[config.mk]
export PLATFORM = asap7
export DESIGN_NAME = sd_step_ctl
export DESIGN_NICKNAME = d
export VERILOG_FILES = /design/src/rtl/sd_step_ctl.sv
export SDC_FILE = /design/constraint.sdc
export NUM_CORES = 1
export LEC_CHECK = 0
export CAP_MARGIN = 40
export CORE_MARGIN = 3
export CORE_UTILIZATION = 43
export CORNER = BC
export DETAILED_ROUTE_END_ITERATION = 16
export DONT_BUFFER_PORTS = 1
export PLACE_DENSITY = 0.66
export SYNTH_ARGS = -nofsm -noshare
export SYNTH_HDL_FRONTEND = slang
export SYNTH_SLANG_ARGS = --single-unit
[constraint.sdc]
# times in ps, capacitances in fF
create_clock -name clk -period 245 [get_ports clk]
set_input_delay 49 -clock clk [delete_from_list [all_inputs] [get_ports clk]]
set_output_delay 49 -clock clk [all_outputs]
set_load 1 [all_outputs]
[src/rtl/sd_step_ctl.sv]
// sd_step_ctl: run/halt/single-step controller for a stepped stream channel.
// Drives the shim's enable and step request, tracks how many transfers are
// still owed for the current step, and can halt the channel on a data match.
module sd_step_ctl #(
    parameter int width = 32,
    parameter int cntw  = 16,
    parameter int gap   = 6
) (
    input  logic              clk,
    input  logic              rst_n,
    input  logic              cmd_srdy,
    output logic              cmd_drdy,
    input  logic [1:0]        cmd_op,
    input  logic [cntw-1:0]   cmd_count,
    input  logic [width-1:0]  cmd_data,
    input  logic [width-1:0]  cmd_mask,
    input  logic              mon_srdy,
    input  logic              mon_drdy,
    input  logic [width-1:0]  mon_data,
    output logic              cfg_en,
    output logic              cfg_step,
    output logic [1:0]        stat_state,
    output logic [cntw-1:0]   stat_remaining,
    output logic [cntw-1:0]   stat_xfer_cnt,
    output logic              break_hit,
    output logic              cmd_err
);

    localparam logic [1:0] S_RUN  = 2'b00;
    localparam logic [1:0] S_HALT = 2'b01;
    localparam logic [1:0] S_HI   = 2'b10;
    localparam logic [1:0] S_WAIT = 2'b11;

    localparam logic [1:0] OP_RUN  = 2'b00;
    localparam logic [1:0] OP_HALT = 2'b01;
    localparam logic [1:0] OP_STEP = 2'b10;
    localparam logic [1:0] OP_ARM  = 2'b11;

    // Wait counter is 8 bits: the timeout never exceeds 255 cycles.
    localparam logic [7:0] GAP_CNT = 8'(gap);

    logic [1:0]        r_state;
    logic              r_hi;
    logic [7:0]        r_wait;
    logic [cntw-1:0]   r_rem;
    logic [cntw-1:0]   r_xfer;
    logic              r_armed;
    logic [width-1:0]  r_match;
    logic [width-1:0]  r_mask;
    logic              r_en;
    logic              r_step;
    logic              r_brk;
    logic              r_err;
    logic              r_drdy;

    logic              w_cmd;
    logic              w_xfer;
    logic              w_match;
    logic [cntw-1:0]   w_rem_dec;
    logic [1:0]        w_state_nx;
    logic              w_hi_nx;
    logic [7:0]        w_wait_nx;
    logic [cntw-1:0]   w_rem_nx;
    logic              w_armed_nx;
    logic              w_arm_ld;
    logic              w_brk_nx;
    logic              w_err_nx;

    assign w_cmd   = cmd_srdy && r_drdy;
    assign w_xfer  = mon_srdy && mon_drdy;
    assign w_match = r_armed && (r_state == S_RUN) && w_xfer &&
                     (((mon_data ^ r_match) & r_mask) == '0);
    // Remaining only counts down while stepping and never underflows.
    assign w_rem_dec = (w_xfer && (r_rem != '0)) ? (r_rem - cntw'(1)) : r_rem;

    // Next-state and counter updates; a break match pre-empts any command.
    always_comb begin
        w_state_nx = r_state;
        w_hi_nx    = r_hi;
        w_wait_nx  = r_wait;
        w_rem_nx   = r_rem;
        w_armed_nx = r_armed;
        w_arm_ld   = 1'b0;
        w_brk_nx   = 1'b0;
        w_err_nx   = 1'b0;
        case (r_state)
            S_RUN: begin
                if (w_match) begin
                    w_state_nx = S_HALT;
                    w_brk_nx   = 1'b1;
                    w_armed_nx = 1'b0;
                end else if (w_cmd) begin
                    case (cmd_op)
                        OP_HALT: w_state_nx = S_HALT;
                        OP_STEP: begin
                            if (cmd_count != '0) begin
                                w_state_nx = S_HI;
                                w_rem_nx   = cmd_count;
                                w_hi_nx    = 1'b0;
                            end else begin
                                w_state_nx = S_HALT;
                            end
                        end
                        OP_ARM: begin
                            w_arm_ld   = 1'b1;
                            w_armed_nx = 1'b1;
                        end
                        default: ;
                    endcase
                end
            end
            S_HALT: begin
                if (w_cmd) begin
                    case (cmd_op)
                        OP_RUN: w_state_nx = S_RUN;
                        OP_STEP: begin
                            if (cmd_count != '0) begin
                                w_state_nx = S_HI;
                                w_rem_nx   = cmd_count;
                                w_hi_nx    = 1'b0;
                            end
                        end
                        OP_ARM: begin
                            w_arm_ld   = 1'b1;
                            w_armed_nx = 1'b1;
                        end
                        default: ;
                    endcase
                end
            end
            S_HI: begin
                // Step request is held high for two cycles so the shim sees a clean edge.
                w_rem_nx = w_rem_dec;
                if (r_hi) begin
                    w_state_nx = S_WAIT;
                    w_wait_nx  = GAP_CNT;
                end else begin
                    w_hi_nx = 1'b1;
                end
                if (w_cmd) begin
                    if (cmd_op == OP_HALT) begin
                        w_state_nx = S_HALT;
                        w_rem_nx   = '0;
                    end else begin
                        w_err_nx = 1'b1;
                    end
                end
            end
            default: begin
                // S_WAIT: finish when the owed transfers are seen, else re-pulse on timeout.
                w_rem_nx  = w_rem_dec;
                w_wait_nx = (r_wait != 8'd0) ? (r_wait - 8'd1) : 8'd0;
                if (w_rem_dec == '0) begin
                    w_state_nx = S_HALT;
                end else if (r_wait <= 8'd1) begin
                    w_state_nx = S_HI;
                    w_hi_nx    = 1'b0;
                end
                if (w_cmd) begin
                    if (cmd_op == OP_HALT) begin
                        w_state_nx = S_HALT;
                        w_rem_nx   = '0;
                    end else begin
                        w_err_nx = 1'b1;
                    end
                end
            end
        endcase
    end

    // Control state, counters and registered shim outputs.
    always_ff @(posedge clk or negedge rst_n) begin
        if (!rst_n) begin
            r_state <= S_RUN;
            r_hi    <= 1'b0;
            r_wait  <= 8'd0;
            r_rem   <= '0;
            r_xfer  <= '0;
            r_armed <= 1'b0;
            r_en    <= 1'b0;
            r_step  <= 1'b0;
            r_brk   <= 1'b0;
            r_err   <= 1'b0;
            r_drdy  <= 1'b0;
        end else begin
            r_state <= w_state_nx;
            r_hi    <= w_hi_nx;
            r_wait  <= w_wait_nx;
            r_rem   <= w_rem_nx;
            r_armed <= w_armed_nx;
            r_en    <= (w_state_nx != S_RUN);
            r_step  <= (w_state_nx == S_HI);
            r_brk   <= w_brk_nx;
            r_err   <= w_err_nx;
            r_drdy  <= 1'b1;
            if (w_xfer) begin
                r_xfer <= r_xfer + cntw'(1);
            end
        end
    end

    // Break match value and mask; only meaningful while armed.
    always_ff @(posedge clk) begin
        if (w_arm_ld) begin
            r_match <= cmd_data;
            r_mask  <= cmd_mask;
        end
    end

    assign cmd_drdy       = r_drdy;
    assign cfg_en         = r_en;
    assign cfg_step       = r_step;
    assign stat_state     = r_state;
    assign stat_remaining = r_rem;
    assign stat_xfer_cnt  = r_xfer;
    assign break_hit      = r_brk;
    assign cmd_err        = r_err;

endmodule

* After elaboration in Yosys (flattened, before gate mapping)
Index checks and enable logic that the tools add are counted.
** Storage, ports and cells
- Bits in registers :: 113
- Word-level logic and storage cells :: 94
** Operators by class
- Add/sub/neg operators :: 3
- $lt $le $gt $ge :: 1
- Equal/unequal tests :: 9
- Mux-type cells :: 46
- Bitwise logic cells :: 3
- Reductions and logical operators :: 19
** Operator list (count)
- $mux W16 :: 7
- $and A32 B32 Y32 :: 1
- $logic_not A32 Y1 :: 1
- $pmux W16 S2 :: 1
- $reduce_bool A16 Y1 :: 2
- $xor A32 B32 Y32 :: 1
- $mux W2 :: 12
- $mux W1 :: 17
- $add A16 B1 Y16 const B :: 1
- $logic_not A16 Y1 :: 1
- $mux W8 :: 2
- $pmux W8 S2 :: 1
- $sub A16 B1 Y16 const B :: 1
- $eq A2 B2 Y1 const B :: 4
- $le A8 B1 Y1 const B :: 1
- $pmux W2 S2 :: 2
- $reduce_bool A8 Y1 :: 1
- $sub A8 B1 Y8 const B :: 1
- $logic_and A1 B1 Y1 :: 6
- $pmux W2 S3 :: 1
- $eq A2 B1 Y1 const B :: 2
- $logic_not A2 Y1 :: 2
- $ne A2 B2 Y1 const B :: 2
- $ne A4 B2 Y1 const B :: 1
- 8 further kinds :: 10

* Depth between registers and ports, before layout
Gate-level depths: netlist of the first run.
- Depth after elaboration :: 9
- Gate-level depth with buffers :: 10
- Mapped depth without buffers :: 7

* Worst setup path after synthesis of the first run
OpenSTA, ideal clock, no wires.
- Path kind :: input port to flip-flop
- From :: in mon_data[26]
- To :: reg r_rem[14], in the netlist stat_remaining[14]
- Data arrival time :: 253.6 ps
- Data required time :: 230.3 ps
- Path slack :: -23.3 ps
- Cell stages on the path :: 9
- Cell sequence :: XNOR2x2 AO222x2 OR5x1 OR5x1 BUFx3 NAND2x1 BUFx2 AO221x1 OA21x2
** On the way
- Longest elaborated chain between the ends :: 5
** Ends and longest elaborated chain
- start, declared :: line 19 : input logic [width-1:0] mon_data,
- $xor A32 B32 Y32 :: line 72 : (((mon_data ^ r_match) & r_mask) == '0);
- $and A32 B32 Y32 :: line 72
- $logic_not A32 Y1 :: line 72
- $logic_and A1 B1 Y1 :: line 71 : assign w_match = r_armed && (r_state == S_RUN) && w_xfer &&
- $ne A2 B2 Y1 (no source line)
- end signal, assigned :: line 189 : r_rem <= w_rem_nx;
- end, declared :: line 45 : logic [cntw-1:0] r_rem;
Every way passes these cells.
A chain may end at the register's enable or synchronous reset.

* Final worst setup path of the first run
- From :: reg r_match[1]
- To :: reg r_rem[13], in the netlist stat_remaining[13]
** On the way
- Longest elaborated chain between the ends :: 5
** Ends and longest elaborated chain
- start, declared :: line 48 : logic [width-1:0] r_match;
- start signal, assigned :: line 205 : r_match <= cmd_data;
- $xor A32 B32 Y32 :: line 72
- $and A32 B32 Y32 :: line 72
- $logic_not A32 Y1 :: line 72
- $logic_and A1 B1 Y1 :: line 71
- $ne A2 B2 Y1 (no source line)
Every way passes these cells.

==> results.py, run 1 <==
metrics = {
    "critical_path": {
        "worst-r2r-cell-count": 9,
        "cp_num_cells": 9,
        "r2r_slack_ps": -10,
        "timing.rr.end": "stat_remaining[13]$_DFFE_PN0P_",
        "cp-start-kind": "register",
        "required_ps": 294,
        "worst-path-buf-inv": 2,
        "critPathKind": "register to register",
        "max_stage_delay_ps": 42,
        "critPathSlowestCell": "DFFHQNx1",
        "worstPathMaxFanout": 11,
        "path_cells": "XNOR2x2 > AO222x2 > OR5x1 > OR5x1 > BUFx6f > NAND2x2 > BUFx6f > AO221x1 > OA21x2",
        "crit_family": "simple AND/OR/NAND/NOR gates",
        "crit_arrival_ps": 304,
        "endpoint_kind": "register",
        "cp-endpoint": "stat_remaining[13]$_DFFE_PN0P_",
        "critPathLaunch": "r_match[1]$_DFFE_PP_",
        "worstReg2RegStart": "r_match[1]$_DFFE_PP_",
    },
    "timing": {
        "slew_viol_final": 0,
        "fmax_mhz": 3930,
        "setup_viol_count_final": 58,
        "hold_ws_ps": 2.05,
        "relSlewSlack_pct": 44.8,
        "rsz0062_at_grt": "true",
        "hold_violations": 0,
        "fin_crit_ps": 255,
        "fin_setup_tns_ps": -206,
        "max_slew.worst_pin.slew_ps": 177,
        "fin_crit_sh_pct": 104,
        "fin_ws_ps": -9.74,
        "finClkSkew_ps": 6.57,
    },
    "placed_design": {
        "gp_congestion": 0.571,
        "io_buffer_count": 0,
        "pre_cts_ws_ps": -10.3,
        "dpl_cell_area_um2": 93.6,
        "dp.final_hpwl_um": 1800,
        "placed_cells": 779,
    },
    "clocking": {
        "clock_path_buffers": 2,
        "insertion_delay_ps": 64,
        "cts_made_buffers": 17,
        "clock_sinks": 113,
        "h-tree-depth": 4,
        "cts_root_buffer": "BUFx4",
        "tritoncts": "done",
        "path_clk_slew_ps": 12,
    },
    "yosys": {
        "synth_cell_types": 38,
        "yosysSeqAreaShare_pct": 43.5,
        "synth_flop_cell": "DFFHQNx1",
        "synth_area_um2": 85.7,
        "async_flop_share_pct": 43.4,
        "yosys_warnings": 1,
        "avgSynthCellArea_um2": 0.141,
        "synth_top_cell_area_share_pct": 21.8,
        "synth_seq_cells": 113,
        "synth.area.top_cells": "DFFHQNx1 (22%), DFFASRHQNx1 (22%), AO21x1 (8.9%)",
        "syn_inst": 606,
        "synth_area_leader_cell": "DFFHQNx1",
    },
    "route": {
        "drt_pass1_iterations": 4,
        "wl_m2_um": 721,
        "antenna_left": 0,
        "vias_per_cell": 6.90,
        "wl_um": 2410,
        "wl_m3_um": 1060,
        "drc": 0,
        "wire_per_inst_um": 2.51,
        "dr_total_vias": 6614,
        "drtIter0Drc": 185,
        "wl_m4_um": 438,
    },
    "cells_and_area": {
        "final_common_cell": "BUFx2",
        "fin_util_pct": 57.4,
        "drive_gt1_share_pct": 38.4,
        "areaGrowthSynthToFinish_pct": 29.6,
        "num-fill-cells": 877,
        "finalInstanceArea_um2": 111,
        "final_nets": 963,
        "num_antenna_cells": 0,
        "final_cell_mix": "BUFx2 (142), AO21x1 (87), NOR2x1 (76), DFFHQNx1 (64), INVx1 (63)",
        "final_cells": 958,
    },
    "die": {
        "start_util_pct": 44.3,
        "die-area_um2": 405,
        "io_pins": 158,
        "die_y_um": 20.1,
        "core_area_um2": 193,
        "rows": 51,
        "die_width_um": 20.1,
    },
    "run_status": {
        "status": "finished, violations left",
        "violations": "negative setup slack",
    },
    "power": {
        "power.density_nw_per_um2": 35500,
        "ir_drop_mv": 8.70,
        "power.total_mw": 3.94,
        "leakage_nw": 64.2,
    },
    "global_routing": {
        "grt_pass1_vias": 6214,
        "m4_usage_pct": 5.89,
        "global_route.usage.m2_pct": 12.0,
        "m3_usage_pct": 12.7,
        "grt_max_degree": 50,
        "grt_remaining_overflow": 0,
        "grt_pass1_wl_um": 3490,
        "top_usage_layer": "M3",
        "grt_usage_pct": 6.92,
    },
    "job": {
        "max_cap_violations": 0,
    },
    "hold_path": {
        "hp-class": "primary input to register",
    },
}
==> what timing repair did <==
item,4_1_cts,5_1_grt
cloned,0,1
setup endpoints to repair,16,84
setup buffers,2,3
pin swaps,1,8
hold endpoints to repair,115,25
hold buffers,117,25
resized for setup,6,9
==> kinds of logic after synthesis <==
| logic type | count (synthesis) | synth area share, % |
|---|---|---|
| AO/OA/AOI/OAI | 174 | 21.8 |
| XOR/XNOR | 51 | 9.58 |
| flip-flops | 113 | 43.5 |
| buffers and inverters | 94 | 6.08 |
| other | 1 | 0.0511 |
| AND/OR/NAND/NOR | 173 | 19.0 |
==> per-layer routing <==
| layer | vias up | share of wire, % |
|---|---|---|
| M2 | 3470 | 30 |
| M4 | 102 | 18 |
| M7 | - | 0 |
| M6 | 0 | 0 |
| M5 | 0 | 7.6 |
| M1 | 2524 | - |
| M3 | 518 | 44 |
==> Yosys cell counts, types with 5 or more instances <==
| cell type | count |
|---|---|
| AND2x2 | 12 |
| AND3x1 | 12 |
| AND4x1 | 10 |
| AND5x1 | 5 |
| AO21x1 | 87 |
| AO221x1 | 13 |
| AO32x1 | 10 |
| AOI21x1 | 9 |
| BUFx2 | 23 |
| BUFx3 | 5 |
| DFFASRHQNx1 | 49 |
| DFFHQNx1 | 64 |
| INVx1 | 64 |
| NAND2x1 | 14 |
| NOR2x1 | 77 |
| OA21x2 | 21 |
| OAI21x1 | 10 |
| OAI22x1 | 13 |
| OR3x1 | 9 |
| OR4x1 | 13 |
| OR5x1 | 11 |
| XNOR2x2 | 24 |
| XOR2x2 | 25 |
==> sequential cells by signal, summed over array words and instances, names as in the netlist <==
name,count
stat_xfer_cnt,16
break_hit,1
r_hi,1
stat_remaining,16
r_wait,8
r_mask,32
cfg_en,1
cfg_step,1
cmd_drdy,1
r_match,32
r_armed,1
cmd_err,1
stat_state,2
==> power by group <==
part / switching, mW / total (mW) / leakage (nW) / internal [mW]
Clock: 0.354 / 0.909 / 5.24 / 0.556
Sequential: 0.258 / 1.45 / 15.3 / 1.19
Combinational: 0.700 / 1.59 / 43.6 / 0.886
Total: 1.31 / 3.94 / 64.2 / 2.63
==> worst register-to-register path: stages (launching register included) <==
cell	delay, ps
DFFHQNx1	42
XNOR2x2	28
AO222x2	28
OR5x1	28
OR5x1	37
BUFx6f	19
NAND2x2	8
BUFx6f	17
AO221x1	18
OA21x2	16
==> worst min path at each step <==
stage	from	endpoint	slack (ps)	cells after the start
detailed placement	rst_n	stat_xfer_cnt[4]$_DFFE_PN0P_	41	0
floorplan	rst_n	break_hit$_DFF_PN0_	32	0
CTS	cmd_mask[4]	r_mask[4]$_DFFE_PP_	0.02	2
finish	cmd_data[7]	r_match[7]$_DFFE_PP_	2	2
global route	cmd_data[7]	r_match[7]$_DFFE_PP_	-0.2	2
global placement	rst_n	stat_xfer_cnt[4]$_DFFE_PN0P_	41	0
==> area by class of cell <==
| class | count | area, um2 | share of cell area (%) |
|---|---|---|---|
| clock buffers | 20 | 4.48 | 4.03 |
| multi-input cells | 399 | 43.5 | 39.2 |
| flip-flops and latches | 113 | 37.2 | 33.5 |
| clock inverters | 11 | 1.33 | 1.20 |
| repair buffers | 199 | 16.5 | 14.9 |
| inverters | 64 | 2.81 | 2.53 |
| tie cells | 50 | 2.19 | 1.97 |
| well taps | 102 | 2.97 | 2.68 |
Note: power is estimated with default switching activity, not from simulation.
==> run 2, diff against run 1 <==
==> constraint.sdc (replaced) <==
# times in ps, capacitances in fF
create_clock -name clk -period 245 [get_ports clk]
set_input_delay 49 -clock clk [delete_from_list [all_inputs] [get_ports clk]]
set_output_delay 49 -clock clk [all_outputs]
set_load 0.5 [all_outputs]
==> results.py, run 2 (same netlist as run 1, synthesis figures left out) <==
metrics = {
    "global_routing": {
        "grt_usage_pct": 7.23,
        "grt_pass1_vias": 6457,
        "grt_max_degree": 50,
        "grt_remaining_overflow": 0,
        "grt_pass1_wl_um": 3650,
    },
    "critical_path": {
        "cp-start-kind": "register",
        "max_stage_delay_ps": 41,
        "endpoint_kind": "register",
        "worstPathMaxFanout": 7,
        "path_cells": "XNOR2x2 > AO222x2 > OR5x1 > OR5x1 > BUFx6f > AND2x4 > BUFx6f > AOI21x1 > AO21x1",
        "worstReg2RegStart": "r_match[20]$_DFFE_PP_",
        "required_ps": 290,
        "crit_family": "simple AND/OR/NAND/NOR gates",
        "worst-path-buf-inv": 2,
        "timing.rr.end": "stat_remaining[1]$_DFFE_PN0P_",
        "critPathKind": "register to register",
        "crit_arrival_ps": 300,
        "r2r_slack_ps": -10,
        "critPathSlowestCell": "DFFHQNx1",
        "worst-r2r-cell-count": 9,
    },
    "route": {
        "drc": 0,
        "drtIter0Drc": 207,
        "wl_m4_um": 427,
        "wl_m3_um": 1090,
        "dr_total_vias": 6721,
        "vias_per_cell": 6.96,
        "wl_m2_um": 769,
        "wire_per_inst_um": 2.59,
        "drt_pass1_iterations": 4,
        "antenna_left": 0,
        "wl_um": 2500,
    },
    "timing": {
        "slew_viol_final": 0,
        "setup_viol_count_final": 80,
        "fin_crit_sh_pct": 104,
        "max_slew.worst_pin.slew_ps": 179,
        "fin_ws_ps": -9.55,
        "fmax_mhz": 3930,
        "relSlewSlack_pct": 44.1,
        "fin_crit_ps": 255,
        "finClkSkew_ps": 5.38,
        "rsz0062_at_grt": "true",
        "hold_violations": 0,
        "hold_ws_ps": 3.53,
    },
    "cells_and_area": {
        "final_cell_mix": "BUFx2 (138), AO21x1 (87), DFFHQNx1 (64), INVx1 (63), NOR2x1 (55)",
        "final_common_cell": "BUFx2",
        "multi_input_comb_area_um2": 45.0,
        "num-fill-cells": 871,
        "num_antenna_cells": 0,
        "fin_util_pct": 59.1,
        "drive_gt1_share_pct": 41.7,
        "areaGrowthSynthToFinish_pct": 33.3,
        "final_nets": 969,
        "seqCellArea_um2": 37.2,
        "reg_top3": "r_mask: 32 flops, r_match: 32 flops",
    },
    "hold_path": {
        "hp-class": "primary input to register",
        "whs_path_depth": 2,
        "min-delay-start": "cmd_count[14]",
        "min_to": "stat_remaining[14]$_DFFE_PN0P_",
    },
    "die": {
        "io_pins": 158,
        "die_width_um": 20.1,
        "core_area_um2": 193,
        "start_util_pct": 44.3,
        "die_y_um": 20.1,
        "die-area_um2": 405,
        "rows": 51,
    },
    "run_status": {
        "violations": "negative setup slack",
        "status": "finished, violations left",
    },
    "power": {
        "power.density_nw_per_um2": 35100,
        "power.total_mw": 4.01,
        "ir_drop_mv": 10.1,
        "leakage_nw": 68.3,
    },
    "clocking": {
        "path_clk_slew_ps": 12,
        "insertion_delay_ps": 63,
        "clock_sinks": 113,
        "cts_root_buffer": "BUFx4",
        "cts_made_buffers": 17,
        "tritoncts": "done",
        "h-tree-depth": 4,
        "clock_path_buffers": 2,
    },
    "placed_design": {
        "pre_cts_ws_ps": -11.2,
        "dp.final_hpwl_um": 1810,
        "io_buffer_count": 0,
        "gp_congestion": 0.571,
    },
    "job": {
        "max_cap_violations": 0,
    },
}
-- run 2: cell count changes in the layout (fill, tap and decap cells not counted), sizes merged --
cell	previous run	this run
BUF	219	225
AND2	14	15
-- run 2: area by class of cell --
| type | instances | share of cell area, % |
|---|---|---|
| multi-input combinational | 400 | 39.4 |
| sequential | 113 | 32.6 |
| timing repair buffer | 204 | 15.8 |
| clock buffer | 21 | 4.02 |
| tap | 102 | 2.61 |
| inverter | 64 | 2.48 |
| tie | 50 | 1.92 |
| clock inverter | 11 | 1.14 |
-- run 2: worst reg2reg max path: stages, from the launching register on --
cell and delay (ps):
DFFHQNx1 41, XNOR2x2 27, AO222x2 29, OR5x1 27
OR5x1 33, BUFx6f 18, AND2x4 21, BUFx6f 18
AOI21x1 9, AO21x1 13
-- run 2: layer usage --
metal / share of wire (%) / up-vias / GRT usage [%]
M7: 0 / - / 0
M6: 0 / 0 / 0
M5: 8.7 / 0 / 4.08
M4: 17 / 115 / 5.71
M3: 44 / 517 / 13.0
M2: 31 / 3551 / 13.1
M1: - / 2538 / -
-- run 2: worst max-delay path by stage --
| stage | from | to | slack, ps | depth (start not counted) |
|---|---|---|---|---|
| final | r_match[20]$_DFFE_PP_ | stat_remaining[1]$_DFFE_PN0P_ | -10 | 9 |
| after floorplan | stat_remaining[0]$_DFFE_PN0P_ | stat_state[1]$_DFF_PN0_ | -11 | 8 |
| after global placement | mon_data[26] | r_mask[27]$_DFFE_PP_ | -11 | 9 |
| after global routing | r_match[1]$_DFFE_PP_ | stat_remaining[1]$_DFFE_PN0P_ | -14 | 9 |
| after CTS | r_match[26]$_DFFE_PP_ | stat_remaining[1]$_DFFE_PN0P_ | -7 | 9 |
| after detailed placement | mon_data[26] | r_mask[27]$_DFFE_PP_ | -11 | 9 |
-- run 2: power breakdown --
group / switching [mW] / total (mW) / internal, mW
Sequential: 0.278 / 1.47 / 1.19
Combinational: 0.702 / 1.63 / 0.925
Clock: 0.355 / 0.918 / 0.563
Total: 1.34 / 4.01 / 2.68
-- run 2: metrics by stage --
step                      area (um2)  instances  TNS, ps
final                            114        965     -350
after CTS                        111        945     -299
after global placement          93.6        779     -429
after detailed placement        93.6        779     -445
after global routing             114        965     -845
after floorplan                 88.4        655    -71.3
-- run 2: repair_timing --
action	4_1_cts	5_1_grt
hold endpoints to repair	115	17
resized for setup	31	32
setup buffers	5	2
pin swaps	9	9
cloned	8	1
setup endpoints to repair	16	84
hold buffers	121	17
==> run 3, diff against run 2 <==
--- a/config.mk
+++ b/config.mk
@@ -6,12 +6,14 @@
 export NUM_CORES = 1
 export LEC_CHECK = 0
 export CAP_MARGIN = 40
+export CELL_PAD_IN_SITES_DETAIL_PLACEMENT = 1
+export CELL_PAD_IN_SITES_GLOBAL_PLACEMENT = 1
 export CORE_MARGIN = 3
 export CORE_UTILIZATION = 43
 export CORNER = BC
 export DETAILED_ROUTE_END_ITERATION = 16
 export DONT_BUFFER_PORTS = 1
-export PLACE_DENSITY = 0.66
+export PLACE_DENSITY = 0.79
 export SYNTH_ARGS = -nofsm -noshare
 export SYNTH_HDL_FRONTEND = slang
 export SYNTH_SLANG_ARGS = --single-unit
==> results.py, run 3 (same netlist as run 1, synthesis figures left out) <==
metrics = {
    "clocking": {
        "clock_sinks": 113,
        "clock_path_buffers": 2,
        "cts_root_buffer": "BUFx4",
        "cts_made_buffers": 17,
        "tritoncts": "done",
        "insertion_delay_ps": 64,
        "h-tree-depth": 4,
        "path_clk_slew_ps": 13,
    },
    "timing": {
        "relSlewSlack_pct": 46.5,
        "hold_ws_ps": 2.57,
        "fin_ws_ps": -20.7,
        "rsz0062_at_grt": "true",
        "max_slew.worst_pin.slew_ps": 171,
        "hold_violations": 0,
        "slew_viol_final": 0,
        "fin_crit_ps": 266,
        "finClkSkew_ps": 6.96,
        "fin_crit_sh_pct": 108,
        "fmax_mhz": 3760,
        "setup_viol_count_final": 85,
    },
    "route": {
        "wire_per_inst_um": 3.12,
        "drc": 0,
        "wl_um": 3020,
        "drtIter0Drc": 135,
        "dr_total_vias": 7038,
        "vias_per_cell": 7.28,
        "drt_pass1_iterations": 4,
        "antenna_left": 0,
    },
    "run_status": {
        "violations": "negative setup slack",
        "status": "finished, violations left",
    },
    "placed_design": {
        "placed_cells": 779,
        "io_buffer_count": 0,
        "dp.final_hpwl_um": 1950,
        "gp_congestion": 0.606,
    },
    "power": {
        "power.total_mw": 4.16,
        "ir_drop_mv": 8.24,
        "leakage_nw": 69.6,
        "power.density_nw_per_um2": 35600,
    },
    "cells_and_area": {
        "final_cells": 967,
        "drive_gt1_share_pct": 43.6,
        "final_common_cell": "BUFx2",
        "final_nets": 971,
        "num_antenna_cells": 0,
        "final_cell_mix": "BUFx2 (135), AO21x1 (87), INVx1 (64), DFFHQNx1 (64), TIEHIx1 (50)",
        "areaGrowthSynthToFinish_pct": 36.4,
        "reg_top3": "r_mask: 32 flops, r_match: 32 flops",
        "num-fill-cells": 1330,
    },
    "die": {
        "start_util_pct": 44.3,
        "die_width_um": 20.1,
        "io_pins": 158,
        "rows": 51,
        "die-area_um2": 405,
        "core_area_um2": 193,
        "die_y_um": 20.1,
    },
    "critical_path": {
        "endpoint_kind": "register",
        "crit_arrival_ps": 318,
        "worstPathMaxFanout": 6,
        "worstReg2RegStart": "r_match[26]$_DFFE_PP_",
        "critPathLaunch": "r_match[26]$_DFFE_PP_",
        "cp-start-kind": "register",
        "required_ps": 297,
        "critPathKind": "register to register",
    },
    "global_routing": {
        "grt_pass1_vias": 6896,
        "grt_max_degree": 50,
        "grt_pass1_wl_um": 4250,
        "grt_usage_pct": 8.42,
        "grt_remaining_overflow": 0,
    },
    "job": {
        "max_cap_violations": 0,
    },
    "hold_path": {
        "hp-class": "primary input to register",
        "min-delay-start": "cmd_mask[25]",
    },
}
## run 3: changes by cell type in the layout (fill, tap and decap cells not counted), moves of 4 or more
cell          previous run  this run
BUFx3                   37        46
CKINVDCx5p33             1         5
INVx3                    4         0
BUFx4f                   7         3
NOR2x1                  55        43
NOR2x2                  22        34
## run 3: path summary, 6_finish.rpt
kind                       cells past startpoint                            end  slack, ps
setup / recovery                               9          r_match[10]$_DFFE_PP_        -21
hold / removal                                 2           r_mask[25]$_DFFE_PP_          3
setup reg to reg                               9          r_match[10]$_DFFE_PP_        -21
hold reg to reg                                2  stat_xfer_cnt[15]$_DFFE_PN0P_         44
max in group asynchronous                      1   stat_xfer_cnt[7]$_DFFE_PN0P_        187
min in group asynchronous                      1          r_wait[4]$_DFFE_PN0P_         17
## run 3: per-layer routing
| metal | GRT usage (%) | wire length, um | vias to the layer above |
|---|---|---|---|
| M1 | - | - | 2543 |
| M7 | 0 | 0 | - |
| M6 | 0 | 0 | 0 |
| M2 | 14.2 | 880 | 3877 |
| M5 | 3.45 | 195 | 4 |
| M3 | 17.3 | 1480 | 506 |
| M4 | 6.31 | 463 | 108 |
## run 3: final cells by class
class	count	area [um2]	area share (%)
repair buffers	205	18.0	15.4
well taps	102	2.97	2.55
inverters	64	2.80	2.40
clock buffers	20	4.48	3.83
clock inverters	12	3.28	2.81
flip-flops and latches	113	37.2	31.9
tie cells	50	2.19	1.87
multi-input cells	401	45.9	39.3
## run 3: what timing repair did
| item | in CTS | in global routing |
|---|---|---|
| hold buffers | 116 | 17 |
| setup buffers | 8 | 3 |
| resized for setup | 58 | 11 |
| endpoints found under the setup margin | 82 | 85 |
| gates cloned | 10 | 2 |
| pin swaps | 8 | 5 |
| hold endpoints to repair | 118 | 17 |
## run 3: critical path, cell delays in order, from the launching register on
cell and delay (ps):
DFFHQNx1 43, XNOR2x2 28, AO222x2 32, OR5x1 29, OR5x1 33, BUFx3 19
AND2x6 22, BUFx12f 19, NOR2x2 8, AO21x1 14
## run 3: per-stage QoR
step                      setup slack, ps  setup TNS, ps  util [%]  cell area [um2]
after floorplan                     -10.9          -71.3         -             88.4
after global placement              -9.03           -470      48.4             93.6
after detailed placement            -13.7           -746      48.4             93.6
after CTS                           -14.7           -930      59.3              115
after global routing                -23.2          -1437      60.4              117
final                               -20.7          -1195      60.4              117
## run 3: power breakdown
part	switching [mW]	internal [mW]	total [mW]
Clock	0.400	0.569	0.970
Combinational	0.748	0.950	1.70
Sequential	0.307	1.19	1.49
